File: config.mk
export PLATFORM = asap7
export DESIGN_NAME = bpsk_mod
export DESIGN_NICKNAME = d
export VERILOG_FILES = /design/src/rtl/bpsk_mod.sv
export SDC_FILE = /design/constraint.sdc
export NUM_CORES = 1
export LEC_CHECK = 0
export BUFFER_PORTS_ARGS = -buffer_cell BUFx2_ASAP7_75t_R
export CAP_MARGIN = 15
export CORE_MARGIN = 2
export CORE_UTILIZATION = 48
export CORNER = TC
export DETAILED_ROUTE_END_ITERATION = 10
export PLACE_DENSITY = 0.81
export REMOVE_ABC_BUFFERS = 1
export SLEW_MARGIN = 5
export SYNTH_ARGS = -nofsm -noshare
export SYNTH_HDL_FRONTEND = slang
export SYNTH_SLANG_ARGS = --single-unit
File: constraint.sdc
# times in ps, capacitances in fF
create_clock -name clk_sig -period 290 [get_ports clk_sig]
set_clock_uncertainty 20 [all_clocks]
set_input_delay 58 -clock clk_sig [delete_from_list [all_inputs] [get_ports clk_sig]]
set_output_delay 58 -clock clk_sig [all_outputs]
set_load 1 [all_outputs]
File: src/rtl/bpsk_mod.sv
// BPSK modulator: samples one data bit per symbol, optionally differentially
// encodes it, and emits CPS periods of a 16-point signed sine carrier per symbol.
module bpsk_mod #(
  parameter int unsigned CPS  = 4,
  parameter bit          DIFF = 1'b1
) (
  input  logic              clk_sig,
  input  logic              rst_sig,
  input  logic              en_sig,
  input  logic              data_sig,
  output logic signed [7:0] bpsk_sig,
  output logic              valid_sig,
  output logic              bit_strobe,
  output logic              sym_sig
);

  typedef enum logic {
    IDLE = 1'b0,
    RUN  = 1'b1
  } state_e;

  localparam logic [7:0] C_LAST = 8'(CPS - 1);

  state_e            state_q, state_d;
  logic [3:0]        k_q, k_d;
  logic [7:0]        c_q, c_d;
  logic              enc_prev_q, enc_prev_d;
  logic signed [7:0] bpsk_q, bpsk_d;
  logic              valid_q, valid_d;
  logic              strobe_q, strobe_d;
  logic              sym_q, sym_d;

  logic              boundary;
  logic              enc_cur;
  logic signed [7:0] lut_val;

  function automatic logic signed [7:0] sine_lut(input logic [3:0] idx);
    logic signed [7:0] v;
    case (idx)
      4'd0:    v = 8'sd0;
      4'd1:    v = 8'sd49;
      4'd2:    v = 8'sd90;
      4'd3:    v = 8'sd117;
      4'd4:    v = 8'sd127;
      4'd5:    v = 8'sd117;
      4'd6:    v = 8'sd90;
      4'd7:    v = 8'sd49;
      4'd8:    v = 8'sd0;
      4'd9:    v = -8'sd49;
      4'd10:   v = -8'sd90;
      4'd11:   v = -8'sd117;
      4'd12:   v = -8'sd127;
      4'd13:   v = -8'sd117;
      4'd14:   v = -8'sd90;
      default: v = -8'sd49;
    endcase
    return v;
  endfunction

  always_comb begin
    // NOTE: every signal written here gets a default first so no path can infer a latch.
    state_d    = state_q;
    k_d        = k_q;
    c_d        = c_q;
    enc_prev_d = enc_prev_q;
    bpsk_d     = bpsk_q;
    sym_d      = sym_q;
    valid_d    = 1'b0;
    strobe_d   = 1'b0;

    boundary = (k_q == 4'd0) && (c_q == 8'd0);
    lut_val  = sine_lut(k_q);

    // The encoded bit of a new symbol applies to the boundary sample itself.
    enc_cur = enc_prev_q;
    if (boundary) begin
      enc_cur = DIFF ? (enc_prev_q ^ data_sig) : data_sig;
    end

    case (state_q)
      IDLE:    if (en_sig) state_d = RUN;
      RUN:     state_d = RUN;
      default: state_d = IDLE;
    endcase

    if (en_sig) begin
      k_d = k_q + 4'd1;
      if (k_q == 4'd15) begin
        c_d = (c_q == C_LAST) ? 8'd0 : c_q + 8'd1;
      end
      enc_prev_d = enc_cur;
      bpsk_d     = enc_cur ? -lut_val : lut_val;
      sym_d      = enc_cur;
      valid_d    = 1'b1;
      strobe_d   = boundary;
    end
  end

  // NOTE: state uses non-blocking assignments so every flop samples pre-edge values.
  always_ff @(posedge clk_sig or negedge rst_sig) begin
    if (!rst_sig) begin
      state_q    <= IDLE;
      k_q        <= 4'd0;
      c_q        <= 8'd0;
      enc_prev_q <= 1'b0;
      bpsk_q     <= 8'sd0;
      valid_q    <= 1'b0;
      strobe_q   <= 1'b0;
      sym_q      <= 1'b0;
    end else begin
      state_q    <= state_d;
      k_q        <= k_d;
      c_q        <= c_d;
      enc_prev_q <= enc_prev_d;
      bpsk_q     <= bpsk_d;
      valid_q    <= valid_d;
      strobe_q   <= strobe_d;
      sym_q      <= sym_d;
    end
  end

  assign bpsk_sig   = bpsk_q;
  assign valid_sig  = valid_q;
  assign bit_strobe = strobe_q;
  assign sym_sig    = sym_q;

endmodule

==> results of run 1 <==
-- repair_timing --
item | CTS | global route
pin swaps | 5 | 3
hold buffers | 1 | 0
gates cloned | 1 | 0
endpoints found under the setup margin | 8 | 7
endpoints found under the hold margin | 23 | 0
gates resized for setup | 1 | 0
setup buffers | 2 | 1
-- cells by family (layout without fill, tap and decap cells) --
family	count (synthesis)	count (layout)	synth area share, %
AND/OR/NAND/NOR	39	39	18.43
AO/OA/AOI/OAI	26	26	16.91
buffers and inverters	26	58	7.083
flip-flops	23	23	45.54
XOR/XNOR	14	15	11.81
other	1	23	0.2285
-- per-stage QoR --
stage | cell area [sq um] | total power [mW] | cells
2_1_floorplan | 19.58 | 0.3871 | 144
3_3_place_gp | 23.37 | 0.4661 | 219
3_5_place_dp | 23.37 | 0.4719 | 219
4_1_cts | 24.28 | 0.5147 | 227
5_1_grt | 24.36 | 0.5339 | 228
6_report | 24.36 | 0.5125 | 228
-- layout make-up --
type,count,area share [%]
Clock buffer,3,0.8977
Clock inverter,1,0.3591
Inverter,19,3.411
Multi-Input combinational cell,80,38.48
Sequential cell,23,35.79
Tap cell,44,5.266
Tie cell,23,4.129
Timing Repair Buffer,35,11.67
-- synth_stat cells --
cell	instances	area, sq um
AND2x2	6	0.5249
AND3x1	7	0.6124
AND4x1	2	0.2041
AND5x1	1	0.1166
AO21x1	8	0.6998
AO221x1	1	0.1458
AO31x2	2	0.4666
AO32x1	1	0.1166
AOI211x1	3	0.5249
AOI21x1	2	0.2333
AOI22x1	1	0.1458
BUFx2	6	0.4374
BUFx3	1	0.08748
DFFASRHQNx1	23	8.719
INVx1	19	0.8311
NAND2x1	3	0.2624
NOR2x1	7	0.6124
OA211x2	4	0.4666
OA21x2	2	0.2041
OAI21x1	2	0.2333
OR2x2	3	0.2624
OR3x1	7	0.6124
OR4x1	2	0.2041
OR5x1	1	0.1166
TIEHIx1	1	0.04374
XNOR2x1	1	0.1750
XNOR2x2	8	1.283
XOR2x2	5	0.8019
-- power breakdown --
part | internal [mW] | switching, mW
sequential | 0.148 | 0.0291
clock | 0.0125 | 0.0293
combinational | 0.161 | 0.133
-- critical path: stages (launching register included) --
cell         delay [ps]
DFFASRHQNx1          73
OR4x1                43
OR5x1                48
BUFx3                24
OR3x1                34
XOR2x2               36
-- layer usage --
metal | vias up | track usage (%) | wire length [um]
M1 | 511 | - | -
M2 | 708 | 8.626 | 121
M3 | 65 | 7.631 | 169
M4 | 9 | 0.3715 | 27
M5 | 0 | 1.908 | 14
M6 | 0 | 0 | 0
M7 | - | 0 | 0
-- state kept, by name, indices dropped and copies added (netlist names) --
name / flops
bit_strobe: 1
bpsk_sig: 8
c_q: 8
enc_prev_q: 1
k_q: 4
valid_sig: 1
-- cell usage in the layout, fill, tap and decap left out, drive strengths merged, types with 4 or more instances in the layout --
cell type / count
TIEHI: 23
AND3: 7
INV: 20
BUF: 38
NOR2: 7
XNOR2: 10
XOR2: 5
DFFASRHQN: 23
AND2: 6
OR3: 7
OA211: 4
AO21: 8
-- path summary, 6_finish.rpt --
check	from	end	slack, ps
min in group clk_sig	en_sig	valid_sig	16
worst max-delay path	k_q[3]	c_q[5]	-5
max in group asynchronous	rst_sig	bit_strobe	214
worst min register to register	bpsk_sig[5]	bpsk_sig[5]	35
worst min-delay path	rst_sig	bpsk_sig[7]	10
worst max register to register	k_q[3]	c_q[5]	-5
==> results_dict.tcl, run 1 <==
set metrics [dict create \
    first_global_vias 1137 \
    cts_inserted_buffers 3 \
    synth-seq-cells 23 \
    rsz0062_at_grt "yes" \
    grt_overflow 0 \
    r2r_cells 5 \
    wire_per_inst_um 1.452 \
    firstDrtPassIters 2 \
    path_clk_slew_ps 41 \
    drt-initial-drc-count 42 \
    nFillCells 171 \
    io_buffers 14 \
    start_kind "flip-flop" \
    drive_gt1_share_pct 38.04 \
    power_density_nw_per_um2 21040 \
    core-area_sq_um 36.89 \
    tightest_slew_ps 97.04 \
    slew_viol_final 0 \
    outcome "finished with violations" \
    cts.htree.levels 1 \
    cts.sinks 23 \
    area_growth_pct 27.26 \
    p_leak_nw 15.70 \
    multi_input_area_sq_um 9.375 \
    vias 1293 \
    grt_usage_pct 3.833 \
    drv_cap 0 \
    gp_congestion 0.5117 \
    grt_max_degree 24 \
    ir_worst_vdd_uv 5946 \
    clk_latency_ps 49 \
    grt_first_pass_wirelength_um 545 \
    worstPathArrival_ps 309 \
    layout_setup_ws_ps -4.857 \
    finalCritPeriodShare_pct 101.7 \
    die-height_um 10.32 \
    wl_um 331 \
    rows 22 \
    period_needed_ps 294.9 \
    worst_hold_slack_ps 10.17 \
    antenna_left 0 \
    netlist_area_sq_um 19.14 \
    io_pins 15 \
    drc 0 \
    yosysWarnings 1 \
    n_antenna_cell 0 \
    cts_buffer_depth 2 \
    ys_types 28 \
    crit_required_ps 304 \
    endpoint_kind "flip-flop" \
    hold_viol 0 \
    hold_path.class "in2async" \
    initial_core_util_pct 51.90 \
    max-slew-margin-rel_pct 69.68 \
    cts_tree "built" \
    dieArea_sq_um 106.4 \
    ys_seq_area_share_pct 45.54 \
    vias_per_cell 5.671 \
    finalSetupViolCount 3 \
    place_hpwl_um 251 \
    register_area_sq_um 8.719 \
    critical_path_class "reg2reg" \
    setup_tns_ps -7.326 \
    syn_avg_cell_area_sq_um 0.1484 \
    final_util_pct 66.05 \
    path_max_fanout 3 \
    root_buffer "BUFx2" \
    die_x_um 10.32 \
    synth_cells 129 \
    dp_slack_ps -12.70 \
    failed_checks "setup timing" \
    nNetsFinal 189 \
    max_freq_mhz 3391 \
]
Note: power is estimated with default switching activity, not from simulation.
==> run 2: changes to the inputs <==
CORE_ASPECT_RATIO = 2   (was default)
==> run 2 against run 1 <==
Against the previous run: the run still ends with setup timing unresolved; sequential share of layout area shrank 1.4 points; combinational power increased by 4%; hold slack worse by 1.8 ps; power grew 4.5%; flip-flop and latch count is the same; sequential power is essentially flat; design area is 3.9% higher; setup slack improved by 0.87 ps; highest routed layer unchanged.
==> results_dict.tcl, run 2 (synthesis results as in run 1) <==
set metrics [dict create \
    p_seq_share_pct 33.0 \
    drt-initial-drc-count 45 \
    final_util_pct 67.01 \
    p_clk_share_pct 10.1 \
    wl_um 352 \
    drive_gt1_share_pct 39.04 \
    ir_worst_vdd_uv 5947 \
    core-area_sq_um 37.79 \
    grt_first_pass_wirelength_um 579 \
    die_x_um 8.465 \
    n_antenna_cell 0 \
    swShare_pct 36.61 \
    cts_buffer_depth 2 \
    io_buffers 14 \
    critical_path_class "reg2reg" \
    cts.htree.levels 1 \
    start_kind "flip-flop" \
    grtUsagem4_pct 1.118 \
    failed_checks "setup timing" \
    first_global_vias 1257 \
    die-height_um 12.93 \
    initial_core_util_pct 50.66 \
    path_clk_slew_ps 41 \
    cts_inserted_buffers 3 \
    grt.busiest_layer "M3" \
    endpoint_kind "flip-flop" \
    finalSetupViolCount 3 \
    drv_cap 0 \
    nFillCells 209 \
    wire_per_inst_um 1.402 \
    grt_usage_pct 4.120 \
    rows 32 \
    crit_required_ps 303 \
    tightest_slew_ps 97.24 \
    root_buffer "BUFx2" \
    path_max_fanout 10 \
    finalCritPeriodShare_pct 101.4 \
    power_density_nw_per_um2 21140 \
    grtUsagem2_pct 7.209 \
    antenna_left 0 \
    nNetsFinal 192 \
    worstPathArrival_ps 307 \
    internal_power_mw 0.3394 \
    period_needed_ps 294.0 \
    hold_path.class "in2async" \
    firstDrtPassIters 3 \
    grt_max_degree 24 \
    layout_setup_ws_ps -3.983 \
    gp_congestion 0.5483 \
    outcome "finished with violations" \
    p_switching_mw 0.1960 \
    grt.m3_usage_pct 9.992 \
    drc 0 \
    vias_per_cell 5.187 \
    rsz0062_at_grt "yes" \
    pwr-share-comb_pct 56.9 \
    p_leak_nw 16.21 \
    place_hpwl_um 270.8 \
    hold_viol 0 \
    cts.sinks 23 \
    max-slew-margin-rel_pct 69.61 \
    vias 1302 \
    worst_hold_slack_ps 8.341 \
    max_freq_mhz 3402 \
    grt_overflow 0 \
    io_pins 15 \
    cts_tree "built" \
    layout_common_cells "23 x DFFASRHQNx1, 23 x TIEHIx1, 23 x BUFx3" \
    slew_viol_final 0 \
    clk_latency_ps 50 \
    area_growth_pct 32.29 \
    dieArea_sq_um 109.5 \
]
[run 2: cell count changes in the layout (fill, tap and decap cells not counted), sizes merged]
cell,before,now
BUF,38,42
INV,20,19
[run 2: power groups by stage]
| stage | Sequential, mW | Clock (mW) | Combinational (mW) |
|---|---|---|---|
| after floorplan | 0.206 | 0 | 0.182 |
| after global placement | 0.179 | 0 | 0.290 |
| final | 0.177 | 0.0542 | 0.305 |
| after detailed placement | 0.180 | 0 | 0.294 |
| after CTS | 0.177 | 0.0546 | 0.303 |
| after global routing | 0.180 | 0.0576 | 0.318 |
[run 2: layout make-up]
class | instances | area (sq um) | area share, %
tie | 23 | 1.006 | 3.972
clock buffer | 4 | 0.4228 | 1.670
sequential | 23 | 8.719 | 34.43
timing repair buffer | 38 | 3.106 | 12.26
multi-input combinational | 80 | 9.375 | 37.02
tap | 64 | 1.866 | 7.369
inverter | 19 | 0.8311 | 3.282
[run 2: per-stage QoR]
| stage | instance area, sq um | power, mW | setup slack (ps) | instances | setup TNS, ps |
|---|---|---|---|---|---|
| after floorplan | 19.58 | 0.3871 | -60.60 | 144 | -381.4 |
| after global placement | 24.04 | 0.4685 | -6.477 | 240 | -25.68 |
| after detailed placement | 24.04 | 0.4746 | -11.40 | 240 | -56.61 |
| after CTS | 25.15 | 0.5343 | -0.5465 | 249 | -0.5465 |
| after global routing | 25.33 | 0.5550 | -5.241 | 251 | -20.90 |
| final | 25.33 | 0.5354 | -3.983 | 251 | -5.895 |
[run 2: critical path, cell delays in order (launching register included)]
cell and delay (ps):
DFFASRHQNx1 71, BUFx3 33, XNOR2x2 39, AO32x1 34
OR3x1 30, OA211x2 37, AOI21x1 13
[run 2: worst paths after layout]
kind / startpoint / to / slack [ps] / depth (start not counted)
max in group asynchronous: rst_sig / bpsk_sig[0] / 213 / 2
min in group clk_sig: en_sig / valid_sig / 16 / 2
worst max-delay path: k_q[1] / bpsk_sig[6] / -4 / 6
worst max register to register: k_q[1] / bpsk_sig[6] / -4 / 6
worst min-delay path: rst_sig / c_q[6] / 8 / 2
worst min register to register: bpsk_sig[5] / bpsk_sig[5] / 36 / 1
[run 2: timing repair]
item                                    4_1_cts  5_1_grt
pin swaps                                     5        0
resized for setup                             1        0
cloned                                        1        0
endpoints found under the setup margin        8        7
hold buffers                                  1        0
setup buffers                                 3        2
hold endpoints to repair                     23        0
[run 2: routing by layer]
metal | wire length, um | vias up
M7 | 0 | -
M6 | 0 | 0
M5 | 7 | 0
M4 | 27 | 10
M3 | 219 | 53
M2 | 98 | 721
M1 | - | 518
==> run 3: changes to the inputs <==
HOLD_SLACK_MARGIN = 15.0   (was default)
SETUP_SLACK_MARGIN = 2.0   (was default)
clock period = 250 ps   (was 290 ps; I/O delays follow)
==> run 3 against run 2 <==
Against the previous run: the run still ends with setup timing unresolved; via count up 11%; clock-buffer cell count unchanged; sequential share of layout area down 2.4 points; flip-flop and latch count unchanged; largest power group unchanged; highest routed layer unchanged.
==> results_dict.tcl, run 3 (synthesis results as in run 1) <==
set metrics [dict create \
    antenna_left 0 \
    initial_core_util_pct 50.66 \
    cpMaxStageDelayCell "DFFASRHQNx1" \
    nFillCells 196 \
    io_pins 15 \
    drive_gt1_share_pct 45.15 \
    wl_um 390 \
    hold_path.class "in2async" \
    layout_setup_ws_ps -41.47 \
    grt_usage_pct 4.612 \
    finish.instance_area_sq_um 27.26 \
    cts.sinks 23 \
    critical_path_class "reg2reg" \
    slowest_delay_ps 74 \
    crit_required_ps 265 \
    slew_viol_final 0 \
    max_freq_mhz 3431 \
    firstDrtPassIters 3 \
    rrSetupSlack_ps -41 \
    cts_buffer_depth 2 \
    io_buffers 14 \
    cp_common_cell "XNOR2x2" \
    rows 32 \
    cts.htree.levels 1 \
    power_density_nw_per_um2 25230 \
    die_x_um 8.465 \
    vias_per_cell 5.348 \
    period_needed_ps 291.5 \
    start_kind "flip-flop" \
    tightest_slew_ps 95.43 \
    r2r_start "k_q[0]" \
    worst_hold_slack_ps 16.05 \
    path_clk_slew_ps 41 \
    n_antenna_cell 0 \
    drt-initial-drc-count 53 \
    endpoint_kind "flip-flop" \
    register_area_sq_um 8.719 \
    wire_per_inst_um 1.444 \
    layout_commonest_cell "BUFx3" \
    grt_max_degree 24 \
    nNetsFinal 211 \
    ir_worst_vdd_uv 7575 \
    dieArea_sq_um 109.5 \
    hold_viol 0 \
    path_cells "AND3x1 -> AND5x2 -> XNOR2x2 -> XNOR2x2 -> AO31x2" \
    die-height_um 12.93 \
    p_leak_nw 19.14 \
    area_growth_pct 42.42 \
    grt_overflow 0 \
    root_buffer "BUFx2" \
    clk_latency_ps 50 \
    place_hpwl_um 290.3 \
    worstPathArrival_ps 307 \
    grt_first_pass_wirelength_um 650 \
    outcome "finished with violations" \
    gp_congestion 0.5469 \
    path_max_fanout 5 \
    finalSetupViolCount 15 \
    multi_input_area_sq_um 9.433 \
    cts_inserted_buffers 3 \
    drv_cap 0 \
    reg2reg_to "bpsk_sig[7]" \
    dp_slack_ps -48.79 \
    first_global_vias 1450 \
    failed_checks "setup timing" \
    finalCritPeriodShare_pct 116.6 \
    max-slew-margin-rel_pct 70.18 \
    place_area_sq_um 24.48 \
    path_buf_inv 0 \
    vias 1444 \
    cts_tree "built" \
    layout_common_cells "37 x BUFx3, 23 x DFFASRHQNx1, 23 x TIEHIx1" \
    r2r_cells 5 \
    rsz0062_at_grt "yes" \
    core-area_sq_um 37.79 \
    drc 0 \
    crit_family "simple AND/OR/NAND/NOR gates" \
]
==> run 3: cell types whose count changed in the layout (fill, tap and decap cells not counted), sizes merged <==
cell  delta
BUF     +19
==> run 3: worst register-to-register path, delay by kind of cell, from the launching register on <==
kind / cells / stage delay, ps
AOI/OAI and AO/OA: 1 / 22
DFF: 1 / 74
and+or+nand+nor: 2 / 83
xor gates and xnor gates: 2 / 80
==> run 3: worst max-delay path by stage <==
stage	slack (ps)	start	depth (start not counted)	to
detailed placement	-49	k_q[3]	6	bpsk_sig[7]
global route	-44	k_q[1]	5	bpsk_sig[7]
CTS	-38	k_q[0]	5	c_q[7]
finish	-41	k_q[0]	5	bpsk_sig[7]
global placement	-46	k_q[2]	5	c_q[5]
floorplan	-101	k_q[3]	5	c_q[7]
==> run 3: routing by layer <==
metal | GRT usage, % | wire, um | vias to the layer above | part of all wire, %
M4 | 1.273 | 27 | 13 | 6.9
M2 | 7.305 | 109 | 815 | 28
M7 | 0 | 0 | - | 0
M6 | 0 | 0 | 0 | 0
M1 | - | - | 555 | -
M5 | 1.339 | 6 | 0 | 1.5
M3 | 11.85 | 247 | 61 | 63
==> run 3: layout make-up <==
class / instances / share of cell area (%)
multi-input cells: 80 / 34.60
flip-flops and latches: 23 / 31.98
repair buffers: 57 / 18.29
well taps: 64 / 6.845
tie cells: 23 / 3.690
inverters: 19 / 3.048
clock buffers: 4 / 1.551
==> run 3: per-stage QoR <==
step / util, % / std cells / power, mW / TNS [ps]
6_report: 72.15 / 270 / 0.6879 / -419.8
5_1_grt: 72.15 / 270 / 0.7124 / -481.2
4_1_cts: 71.14 / 267 / 0.6778 / -395.9
3_5_place_dp: 64.78 / 245 / 0.5677 / -486.7
3_3_place_gp: 64.78 / 245 / 0.5578 / -447.3
2_1_floorplan: - / 144 / 0.4490 / -949.9
==> run 3: report_power, final <==
part / internal (mW) / switching, mW
registers: 0.172 / 0.0333
logic: 0.242 / 0.178
clock network: 0.0292 / 0.0334
==> run 3: what timing repair did <==
item / CTS / global route
endpoints found under the setup margin: 15 / 16
gates resized for setup: 4 / 2
gates cloned: 1 / 0
pin swaps: 21 / 4
setup buffers: 15 / 3
hold endpoints to repair: 24 / 0
hold buffers: 3 / 0
